==> src/rtl/phoneme_player_pkg.sv <==
// phoneme_player_pkg
// Shared definitions for the phoneme player slice.
//   state_t            : playback FSM states
//   ADDR_W_DEFAULT     : default word-address width of the sample memory
//   NUM_PHONEMES_DEFAULT : default count of valid phoneme codes
//   CODE_W             : phoneme code width
//   TABLE_ADDR_W       : width of one address stored in the phoneme table
//   TABLE_ENTRY_W      : width of one {start_addr, end_addr} table entry
//   sample_byte()      : selects one 8-bit sample out of a 32-bit memory word
package phoneme_player_pkg;

  localparam int ADDR_W_DEFAULT       = 23;
  localparam int NUM_PHONEMES_DEFAULT = 64;
  localparam int CODE_W               = 8;
  localparam int TABLE_ADDR_W         = 16;
  localparam int TABLE_ENTRY_W        = 2 * TABLE_ADDR_W;

  typedef enum logic [2:0] {
    IDLE,
    LOOKUP,
    FETCH,
    WAIT_DATA,
    PLAY,
    DONE
  } state_t;

  // Byte 0 sits in the least significant bits and is played first.
  function automatic logic [7:0] sample_byte(input logic [31:0] word, input logic [1:0] idx);
    return word[idx*8 +: 8];
  endfunction

endpackage

==> src/rtl/phoneme_player_addr_table.sv <==
// phoneme_addr_table
// Constant lookup from an 8-bit phoneme code to the inclusive word range
// holding that phoneme's samples.
//   code       : phoneme code
//   start_addr : first word address of the phoneme
//   end_addr   : last word address of the phoneme (inclusive)
module phoneme_addr_table
  import phoneme_player_pkg::*;
#(
  parameter int ADDR_W = ADDR_W_DEFAULT
) (
  input  logic [CODE_W-1:0] code,
  output logic [ADDR_W-1:0] start_addr,
  output logic [ADDR_W-1:0] end_addr
);

  logic [TABLE_ENTRY_W-1:0] entry;

  // Codes without an explicit entry map to a one-word phoneme at 0x40<code>.
  // Code 7 is deliberately stored with start > end, marking an empty phoneme.
  always_comb begin
    entry = {8'h40, code, 8'h40, code};
    case (code)
      8'd0:    entry = {16'h0000, 16'h0000};
      8'd1:    entry = {16'h0010, 16'h0012};
      8'd5:    entry = {16'h0100, 16'h0101};
      8'd7:    entry = {16'h0200, 16'h01FF};
      default: entry = {8'h40, code, 8'h40, code};
    endcase
  end

  assign start_addr = ADDR_W'(entry[TABLE_ENTRY_W-1 -: TABLE_ADDR_W]);
  assign end_addr   = ADDR_W'(entry[TABLE_ADDR_W-1:0]);

endmodule

==> src/rtl/phoneme_player.sv <==
// phoneme_player
// Plays one phoneme: looks up its word range, reads each 32-bit word from
// the sample memory and emits its four signed bytes on successive audio ticks.
//   clk, reset            : clock and synchronous active-high reset
//   phoneme_selection     : phoneme code from the controller
//   fsm_start_signal      : level request, rising edge starts playback
//   sample_tick           : audio-rate enable
//   mem_addr, mem_read    : read request to sample memory (held until accepted)
//   mem_waitrequest       : memory stall
//   mem_readdatavalid, mem_readdata : read response
//   audio_out, audio_valid: current sample and its one-cycle update pulse
//   fsm_finish_signal     : playback complete, held until start drops
module phoneme_player
  import phoneme_player_pkg::*;
#(
  parameter int ADDR_W       = ADDR_W_DEFAULT,
  parameter int NUM_PHONEMES = NUM_PHONEMES_DEFAULT
) (
  input  logic              clk,
  input  logic              reset,
  input  logic [7:0]        phoneme_selection,
  input  logic              fsm_start_signal,
  input  logic              sample_tick,
  output logic [ADDR_W-1:0] mem_addr,
  output logic              mem_read,
  input  logic              mem_waitrequest,
  input  logic              mem_readdatavalid,
  input  logic [31:0]       mem_readdata,
  output logic [7:0]        audio_out,
  output logic              audio_valid,
  output logic              fsm_finish_signal
);

  state_t            state;
  logic              start_q;
  logic              start_edge;
  logic [7:0]        code;
  logic [ADDR_W-1:0] cur_addr;
  logic [ADDR_W-1:0] end_addr;
  logic [ADDR_W-1:0] tbl_start;
  logic [ADDR_W-1:0] tbl_end;
  logic [31:0]       word;
  logic [1:0]        byte_idx;
  logic              code_invalid;

  phoneme_addr_table #(.ADDR_W(ADDR_W)) u_table (
    .code       (code),
    .start_addr (tbl_start),
    .end_addr   (tbl_end)
  );

  assign code_invalid = ({24'd0, code} >= 32'(NUM_PHONEMES));

  // Registered rising-edge detect on the start request. Reset primes the
  // history bit high so a request already high at reset release must drop
  // and rise again before it counts.
  always_ff @(posedge clk) begin
    if (reset) begin
      start_q    <= 1'b1;
      start_edge <= 1'b0;
    end else begin
      start_q    <= fsm_start_signal;
      start_edge <= fsm_start_signal & ~start_q;
    end
  end

  // Playback FSM with all outputs registered. Memory responses and ticks
  // outside the states that expect them fall through untouched.
  always_ff @(posedge clk) begin
    if (reset) begin
      state             <= IDLE;
      mem_read          <= 1'b0;
      mem_addr          <= '0;
      audio_out         <= '0;
      audio_valid       <= 1'b0;
      fsm_finish_signal <= 1'b0;
      byte_idx          <= '0;
      code              <= '0;
      cur_addr          <= '0;
      end_addr          <= '0;
      word              <= '0;
    end else begin
      audio_valid <= 1'b0;
      case (state)
        IDLE: begin
          if (start_edge) begin
            code  <= phoneme_selection;
            state <= LOOKUP;
          end
        end
        LOOKUP: begin
          cur_addr <= tbl_start;
          end_addr <= tbl_end;
          if (code_invalid || (tbl_start > tbl_end)) begin
            fsm_finish_signal <= 1'b1;
            state             <= DONE;
          end else begin
            mem_addr <= tbl_start;
            mem_read <= 1'b1;
            state    <= FETCH;
          end
        end
        FETCH: begin
          if (!mem_waitrequest) begin
            mem_read <= 1'b0;
            state    <= WAIT_DATA;
          end
        end
        WAIT_DATA: begin
          if (mem_readdatavalid) begin
            word     <= mem_readdata;
            byte_idx <= '0;
            state    <= PLAY;
          end
        end
        PLAY: begin
          if (sample_tick) begin
            audio_out   <= sample_byte(word, byte_idx);
            audio_valid <= 1'b1;
            byte_idx    <= byte_idx + 2'd1;
            // end_addr is inclusive, so the range ends only after the
            // last byte of the word at end_addr has been played.
            if (byte_idx == 2'd3) begin
              if (cur_addr == end_addr) begin
                fsm_finish_signal <= 1'b1;
                state             <= DONE;
              end else begin
                cur_addr <= cur_addr + 1'b1;
                mem_addr <= cur_addr + 1'b1;
                mem_read <= 1'b1;
                state    <= FETCH;
              end
            end
          end
        end
        DONE: begin
          if (!fsm_start_signal) begin
            fsm_finish_signal <= 1'b0;
            state             <= IDLE;
          end
        end
        default: state <= IDLE;
      endcase
    end
  end

endmodule

==> config.mk <==
export PLATFORM = asap7
export DESIGN_NAME = phoneme_player
export DESIGN_NICKNAME = d
export VERILOG_FILES = /design/src/rtl/phoneme_player_pkg.sv /design/src/rtl/phoneme_player_addr_table.sv /design/src/rtl/phoneme_player.sv
export SDC_FILE = /design/constraint.sdc
export NUM_CORES = 1
export LEC_CHECK = 0
export ABC_CLOCK_PERIOD_IN_PS = 370
export BUFFER_PORTS_ARGS = -buffer_cell BUFx3_ASAP7_75t_R
export CORE_UTILIZATION = 52
export CORNER = TC
export DETAILED_ROUTE_END_ITERATION = 16
export MAX_ROUTING_LAYER = M5
export PLACE_DENSITY_LB_ADDON = 0.05
export SYNTH_ARGS = -nofsm -noshare
export SYNTH_HDL_FRONTEND = slang
export SYNTH_SLANG_ARGS = --single-unit
==> constraint.sdc <==
# times in ps, capacitances in fF
create_clock -name clk -period 370 [get_ports clk]
set_clock_uncertainty 15 [all_clocks]
set_input_delay 37 -clock clk [delete_from_list [all_inputs] [get_ports clk]]
set_output_delay 37 -clock clk [all_outputs]
set_load 0.5 [all_outputs]
==> results.yml, run 1 <==
worst_setup_path:
  cp-startpoint: "cur_addr[8]"
  rrSetupSlack_ps: 15
  cp.required_ps: 422
  timing.rr.start: "cur_addr[8]"
  worstPathMaxFanout: 6
  crit_path_end_kind: "flip-flop"
  cp.arrival_ps: 407
  critPathKind: "reg -> reg"
  cp-start-kind: "flip-flop"
synth:
  synth_top_area_cell: "DFFHQNx1"
  yosysWarnings: 1
  yosysTopAreaCellShare: 0.399
  synth_cell_type_count: 36
  ys_ff_latch: 114
  avgSynthCellArea_sq_um: 0.131
  ys.flop_type: "DFFHQNx1"
  ys_top_cells_by_area: "DFFHQNx1 40%, OA211x2 9.7%, NAND2x1 6.4%"
  synth.net_count: 681
  synthesis.area_sq_um: 83.4
  ys_seq_area_frac: 0.399
  synth_cells: 635
  ys_async_sr_fraction: 0
sta:
  hold_violations: 0
  finalMaxSlewViolations: 0
  fin_crit_ps: 355
  fin_ws_ps: 14.9
  rsz0062_at_grt: "no"
  whs_ps: 3.79
  tns_ps: 0
  maxSlewHeadroom: 0.627
  max_freq_mhz: 2820
  setup_viol: 0
  period_share: 0.960
  worst_pin_slew_ps: 119
placement:
  gp_congestion: 0.622
  pre_cts_ws_ps: 16.5
  dpl.hpwl_mm: 1.24
  post-place-cells: 790
  dpl-instance-area_sq_um: 92.2
  portBuffers: 79
power:
  power.density_nw_per_um2: 14800
  p_total_mw: 1.56
  vdd_drop_max_mv: 4.51
  power_leakage_nw: 105
global_routing:
  grtUsagem4: 0.0302
  top_usage_layer: "M2"
  grt_max_degree: 70
  grt_util_all_layers: 0.138
  grt_pass1_wl_mm: 2.92
  grt_pass1_vias: 6030
  grt-ovfl-total: 0
  m2_usage: 0.253
  use_m3: 0.204
die:
  die_w_microns: 14.7
  rows: 46
  dieArea_sq_um: 215
  core_sq_um: 156
  initial_core_util: 0.533
  die_y_microns: 14.7
  io_pins: 80
route:
  avgViaCountPerCell: 6.96
  ant_nets: 0
  vias: 6483
  route.detailed.drc: 0
  drt-initial-drc-count: 187
  wl_m2_microns: 758
  first_pass_iters: 4
  m3_length_microns: 869
  wire_per_inst_microns: 1.95
  route.m4.wl_microns: 138
  wl_mm: 1.82
cts:
  cts_htree_levels: 4
  clk_pin_slew_ps: 14
  clock-sinks: 114
  clk_latency_ps: 84
  cts_made_buffers: 17
  cts_max_path_buffers: 2
  cts_tree: "done"
  cts_root_buf: "BUFx4"
  holdBufCountCts: 97
  postCtsSetupBuffers: 0
  cts_resized: 0
worst_hold_path:
  hp-start: "mem_readdata[22]"
  hold_path.class: "in -> reg"
layout:
  antenna_cells: 0
  fin_area_sq_um: 106
  fin_cells: 931
  final_util: 0.678
  area_growth_pct: 27.0
  nNetsFinal: 873
  drive_gt1_frac: 0.470
run_status:
  status: "completed"
flow_run:
  cap_violations: 0
==> logic make-up (layout without fill, tap and decap cells) <==
family / count (synthesis) / in the layout / share of synthesized area
compound gates: 192 / 192 / 0.275
xor+xnor: 18 / 18 / 0.0348
buf+inv: 121 / 325 / 0.0836
flops: 114 / 114 / 0.399
simple gates: 190 / 190 / 0.208
==> cell type report <==
type | count | area (sq um)
fillers | 814 | 50.4
well taps | 92 | 2.68
inverters | 74 | 3.25
clock inverters | 5 | 0.365
clock buffers | 26 | 5.28
repair buffers | 220 | 17.9
multi-input cells | 400 | 43.1
flip-flops and latches | 114 | 33.2
==> synthesized netlist by cell type, types with 5 or more instances <==
| cell | n |
|---|---|
| OR2x2 | 11 |
| AOI211x1 | 23 |
| BUFx3 | 5 |
| OR4x1 | 11 |
| INVx1 | 74 |
| AND3x1 | 31 |
| AND2x2 | 18 |
| NAND2x1 | 61 |
| OA21x2 | 19 |
| OR3x1 | 27 |
| DFFHQNx1 | 114 |
| XNOR2x2 | 12 |
| OA211x2 | 69 |
| AND4x1 | 6 |
| NOR2x1 | 13 |
| OAI21x1 | 10 |
| AO221x1 | 8 |
| AOI21x1 | 20 |
| BUFx2 | 38 |
| XOR2x2 | 5 |
| AO21x1 | 36 |
==> worst max-delay path: stages (launching register included) <==
cell and delay, ps:
DFFHQNx1 71, OR4x1 50, OR3x2 46, OR3x2 45
OR3x2 46, OR5x1 54, OAI21x1 10
==> placed cells by master, fill, tap and decap left out, types with 23 or more instances in the layout <==
cell,synthesis,final
BUFx3,5,105
BUFx2,38,111
AND3x1,31,31
INVx1,74,73
NAND2x1,61,61
DFFHQNx1,114,114
OA211x2,69,69
AO21x1,36,36
OR3x1,27,27
AOI211x1,23,23
==> report_power, final <==
group	internal, mW	switching, mW	total [mW]
Sequential	0.504	0.0578	0.562
Clock	0.298	0.155	0.453
Combinational	0.283	0.267	0.550
Total	1.08	0.480	1.56
==> path summary, 6_finish.rpt <==
path	end	cells past startpoint
setup reg to reg	cur_addr[22]	6
hold / removal	word[22]	4
hold reg to reg	mem_addr[10]	1
setup / recovery	cur_addr[22]	6
==> registers in the layout, indices dropped and copies added, names as in the netlist <==
signal and count:
byte_idx 2, word 32, cur_addr 23, state 3, end_addr 10, mem_addr 23, start_q 1, mem_read 1
fsm_finish_signal 1, audio_valid 1, audio_out 8, code 8, start_edge 1
==> per-layer routing <==
metal / vias to the layer above / part of all wire
M7: - / 0
M6: 0 / 0
M5: 0 / 0.027
M4: 64 / 0.076
M3: 324 / 0.48
M2: 3497 / 0.42
M1: 2598 / -
No activity file was read; power rests on OpenSTA's default activity.
==> run 2: changes to the inputs <==
Settings changed: ABC_AREA from default to 1, ABC_CLOCK_PERIOD_IN_PS 370 to 340, MAX_ROUTING_LAYER M5 to default.
Clock period 370 ps to 340 ps, I/O delays scaled along.
==> run 2 against run 1 <==
Synthesized cell count up 15%; via count up 6.7%; worst setup slack worse by 7.1 ps.
==> results.yml, run 2 <==
worst_setup_path:
  critPathKind: "reg -> reg"
  rrSetupSlack_ps: 8
  cp.arrival_ps: 386
  critical_path.endpoint: "cur_addr[19]"
  rr_worst_depth: 11
  cp-start-kind: "flip-flop"
  crit_path_end_kind: "flip-flop"
  cp-startpoint: "cur_addr[5]"
  worstPathMaxFanout: 15
  cp.required_ps: 394
  timing.rr.start: "cur_addr[5]"
  r2r_end: "cur_addr[19]"
synth:
  ys_ff_latch: 114
  synthesis.area_sq_um: 89.8
  synth_cells: 730
  ys_async_sr_fraction: 0
  synth_cell_type_count: 33
  synth_top_area_cell: "DFFHQNx1"
  yosysMostFrequentCell: "DFFHQNx1"
  ys.flop_type: "DFFHQNx1"
  ys_top_cells_by_area: "DFFHQNx1 37%, NAND2x1 11%, AOI21x1 7.4%"
  yosysTopAreaCellShare: 0.370
  synth.net_count: 776
  ys_seq_area_frac: 0.370
  avgSynthCellArea_sq_um: 0.123
  synth_commonest_cells: "114 x DFFHQNx1, 112 x NAND2x1, 102 x INVx1, 70 x NOR2x1, 57 x AOI21x1"
  yosysWarnings: 1
power:
  internal_power_mw: 1.12
  seq_power_share: 0.320
  pwr-share-clk: 0.267
  p_total_mw: 1.73
  p_comb_frac: 0.413
  switching_share: 0.355
  power_leakage_nw: 117
  power.density_nw_per_um2: 15000
  switchingPower_mw: 0.615
  vdd_drop_max_mv: 4.51
placement:
  dpl.hpwl_mm: 1.31
  dpl-instance-area_sq_um: 100
  gp_congestion: 0.579
  pre_cts_ws_ps: 7.27
  portBuffers: 79
die:
  rows: 48
  initial_core_util: 0.530
  core_sq_um: 169
  die_w_microns: 15.1
  io_pins: 80
  dieArea_sq_um: 229
  die_y_microns: 15.1
sta:
  fin_crit_ps: 332
  maxSlewHeadroom: 0.335
  max_freq_mhz: 3010
  tns_ps: 0
  fin_ws_ps: 7.77
  hold_violations: 0
  setup_viol: 0
  period_share: 0.977
  worst_pin_slew_ps: 213
  finalMaxSlewViolations: 0
global_routing:
  grt_max_degree: 49
  grt_util_all_layers: 0.103
  grt_pass1_vias: 6943
  grt-ovfl-total: 0
  grt_pass1_wl_mm: 3.06
layout:
  final_util: 0.684
  final_cell_mix: "135 x BUFx2, 113 x DFFHQNx1, 112 x NAND2x1"
  fin_area_sq_um: 116
  drive_gt1_frac: 0.418
  nNetsFinal: 1011
  layout_commonest_cell: "BUFx2"
  area_growth_pct: 29.1
  reg_top3: "word x32, cur_addr x23, mem_addr x23"
  largest-register: "word"
  fillers: 899
  largest_reg_flops: 32
  antenna_cells: 0
route:
  vias: 6918
  wire_per_inst_microns: 1.73
  wl_mm: 1.86
  route.detailed.drc: 0
  first_pass_iters: 4
  ant_nets: 0
  avgViaCountPerCell: 6.45
  drt-initial-drc-count: 55
cts:
  clock-sinks: 114
  cts_tree: "done"
  cts_max_path_buffers: 2
  cts_htree_levels: 4
  cts_root_buf: "BUFx4"
  clk_pin_slew_ps: 14
  clk_latency_ps: 83
  cts_made_buffers: 17
worst_hold_path:
  hold_path.class: "in -> reg"
run_status:
  status: "completed"
flow_run:
  cap_violations: 0
-- run 2: cell types whose count changed after synthesis, sizes merged, moves of 12 or more --
cell and change:
OA21 +31, XNOR2 -12, OR4 -13, NOR2 +60, AOI211 -22, NAND2 +53, INV +35, AOI21 +37
AND3 -15, OAI21 +19, OR3 -24, OA211 -45
-- run 2: logic make-up after synthesis --
| kind of cell | share of synthesized area |
|---|---|
| buffers and inverters | 0.0866 |
| flip-flops | 0.370 |
| AND/OR/NAND/NOR | 0.248 |
| AO/OA/AOI/OAI | 0.281 |
| XOR/XNOR | 0.0145 |
-- run 2: how the worst min path moves through the flow --
stage	from	to	slack (ps)	depth (start not counted)
2_1_floorplan	sample_tick	audio_valid	22	1
3_3_place_gp	start_q	start_edge	35	1
3_5_place_dp	start_q	start_edge	36	1
4_1_cts	mem_readdata[12]	word[12]	2	6
5_1_grt	mem_readdata[13]	word[13]	4	6
6_report	mem_readdata[13]	word[13]	6	6
-- run 2: power by group through the flow --
stage               registers [mW]  logic, mW  clock network, mW
global route                 0.557      0.752              0.481
CTS                          0.556      0.697              0.468
finish                       0.555      0.716              0.463
floorplan                    0.566      0.542                  0
detailed placement           0.568      0.668                  0
global placement             0.568      0.663                  0
-- run 2: timing repair --
| action | 4_1_cts | 5_1_grt |
|---|---|---|
| hold buffers | 133 | 0 |
| setup buffers | 0 | 5 |
| gates resized for setup | 0 | 7 |
| endpoints found under the setup margin | 0 | 39 |
| endpoints found under the hold margin | 48 | 0 |
-- run 2: worst max-delay path, cell delays in order, from the launching register on --
cell	delay, ps
DFFHQNx1	67
XOR2x2	43
NOR2x1	12
INVx2	14
NOR2x2	15
NAND2x2	15
NOR2x1	19
AOI21x1	22
INVx2	23
BUFx6f	31
NAND2x1	20
AOI21x1	12
-- run 2: per-stage QoR --
stage	hold WS, ps	std cells
2_1_floorplan	21.6	730
3_3_place_gp	35.3	904
3_5_place_dp	36.0	904
4_1_cts	1.85	1068
5_1_grt	3.77	1073
6_report	5.57	1073
-- run 2: layout make-up --
cell class,instances,area (sq um),share of cell area
Clock inverter,6,0.467,0.00403
Tap cell,96,2.80,0.0242
Multi-Input combinational cell,471,48.9,0.422
Inverter,109,4.94,0.0426
Timing Repair Buffer,252,20.7,0.179
Clock buffer,25,4.80,0.0414
Sequential cell,114,33.3,0.287
-- run 2: per-layer routing --
metal,vias to the layer above,GRT usage,wire length [microns]
M7,-,0,0
M6,0,0,0
M5,0,0.0310,55
M4,63,0.0296,126
M3,284,0.235,1010
M2,3723,0.202,660
M1,2848,-,-
==> run 3: changes to the inputs <==
Settings changed: ABC_AREA 1 to default.
==> run 3 against run 2 <==
Critical path type unchanged; sequential share of layout area up 2.0 points; total power down 2.6%; register-to-register slack about the same; worst hold slack worse by 1.2 ps; first-iteration DRC count rose to 2.9 times the previous value; final cell count down 9.7%.
==> results.yml, run 3 (synthesized netlist as in run 1, its figures left out) <==
sta:
  tns_ps: 0
  hold_violations: 0
  fin_crit_ps: 332
  maxSlewHeadroom: 0.636
  max_freq_mhz: 3010
  worst_pin_slew_ps: 117
  period_share: 0.976
  rsz0062_at_grt: "no"
  setup_viol: 0
  finalMaxSlewViolations: 0
worst_setup_path:
  cpMaxStageDelayCell: "DFFHQNx2"
  cp.arrival_ps: 384
  cpMostUsedCell: "OR3x2"
  cp-start-kind: "flip-flop"
  rrSetupSlack_ps: 8
  cp.required_ps: 392
  max_stage_delay_ps: 73
  rr_worst_depth: 6
  timing.rr.start: "cur_addr[8]"
  crit_path_end_kind: "flip-flop"
  path_cells: "OR4x1, OR3x2, OR3x2, OR3x2, OR5x1, OAI21x1"
  r2r_end: "cur_addr[22]"
  worstPathMaxFanout: 6
  critPathKind: "reg -> reg"
layout:
  largest-register: "word"
  reg_top3: "word x32, cur_addr x23, mem_addr x23"
  largest_reg_flops: 32
  layout_commonest_cell: "BUFx2"
  fillers: 819
  final_cell_mix: "134 x BUFx2, 122 x BUFx3, 113 x DFFHQNx1"
  antenna_cells: 0
  multi_input_area_sq_um: 43.1
  seq_area_sq_um: 33.3
  nNetsFinal: 911
  final_util: 0.694
  drive_gt1_frac: 0.494
  area_growth_pct: 30.1
run_status:
  status: "completed"
global_routing:
  grt-ovfl-total: 0
  grt_pass1_vias: 6283
  grt_max_degree: 70
  grt_pass1_wl_mm: 2.90
  grt_util_all_layers: 0.105
route:
  avgViaCountPerCell: 6.89
  wl_mm: 1.80
  first_pass_iters: 4
  route.detailed.drc: 0
  ant_nets: 0
  drt-initial-drc-count: 159
  route.m4.wl_microns: 168
  vias: 6675
  m3_length_microns: 833
  wl_m2_microns: 735
  wire_per_inst_microns: 1.86
placement:
  gp_congestion: 0.567
  portBuffers: 79
  dpl.hpwl_mm: 1.24
die:
  core_sq_um: 156
  die_w_microns: 14.7
  rows: 46
  initial_core_util: 0.533
  die_y_microns: 14.7
  io_pins: 80
  dieArea_sq_um: 215
power:
  vdd_drop_max_mv: 5.38
  power_leakage_nw: 110
  power.density_nw_per_um2: 15600
cts:
  cts_htree_levels: 4
  cts_made_buffers: 17
  clk_latency_ps: 82
  cts_tree: "done"
  clock-sinks: 114
  clk_pin_slew_ps: 13
  cts_root_buf: "BUFx4"
  cts_max_path_buffers: 2
flow_run:
  cap_violations: 0
worst_hold_path:
  hold_depth: 4
  min_to: "word[30]"
  hold_path.class: "in -> reg"
  hp-start: "mem_readdata[30]"
## run 3: how the worst max path moves through the flow
stage | startpoint | slack [ps] | endpoint
6_report | cur_addr[8] | 8 | cur_addr[22]
5_1_grt | cur_addr[8] | 0.2 | cur_addr[22]
3_3_place_gp | cur_addr[8] | 10 | cur_addr[22]
3_5_place_dp | cur_addr[8] | 6 | cur_addr[22]
4_1_cts | cur_addr[8] | 8 | cur_addr[22]
2_1_floorplan | cur_addr[1] | -11 | cur_addr[22]
## run 3: where the power goes
group,internal [mW],total (mW),switching [mW]
logic,0.331,0.633,0.302
registers,0.549,0.605,0.0566
clock network,0.293,0.450,0.157
total,1.17,1.69,0.515
## run 3: repair_timing
action | CTS | global route
setup buffers | 0 | 0
endpoints found under the setup margin | 0 | 9
hold endpoints to repair | 60 | 19
resized for setup | 0 | 2
hold buffers | 111 | 19
## run 3: worst max-delay path, delay by kind of cell (launching register included)
family             cells  cell delay [ps]
AOI/OAI and AO/OA      1               10
and+or+nand+nor        5              219
DFF                    1               73
## run 3: stage by stage
step                      cells  total power, mW  setup slack (ps)  hold WS [ps]  cell area (sq um)
after floorplan             635             1.07             -10.8          20.9               83.4
after global placement      808             1.21              9.75          34.3               93.8
after detailed placement    808             1.22              6.01          34.2               93.8
after CTS                   950             1.69              8.44       0.00996                107
after global routing        969             1.74             0.232         0.558                108
final                       969             1.69              8.15          4.33                108
## run 3: layout make-up
| class | count | share of cell area |
|---|---|---|
| timing repair buffer | 258 | 0.194 |
| clock buffer | 30 | 0.0466 |
| inverter | 74 | 0.0300 |
| clock inverter | 1 | 0.000672 |
| multi-input combinational | 400 | 0.398 |
| tap | 92 | 0.0247 |
| sequential | 114 | 0.307 |
## run 3: per-layer routing
| metal | share of wire | global-route usage | up-vias |
|---|---|---|---|
| M4 | 0.093 | 0.0320 | 64 |
| M5 | 0.034 | 0.0316 | 0 |
| M1 | - | - | 2673 |
| M6 | 0 | 0 | 0 |
| M3 | 0.46 | 0.198 | 369 |
| M7 | 0 | 0 | - |
| M2 | 0.41 | 0.253 | 3569 |
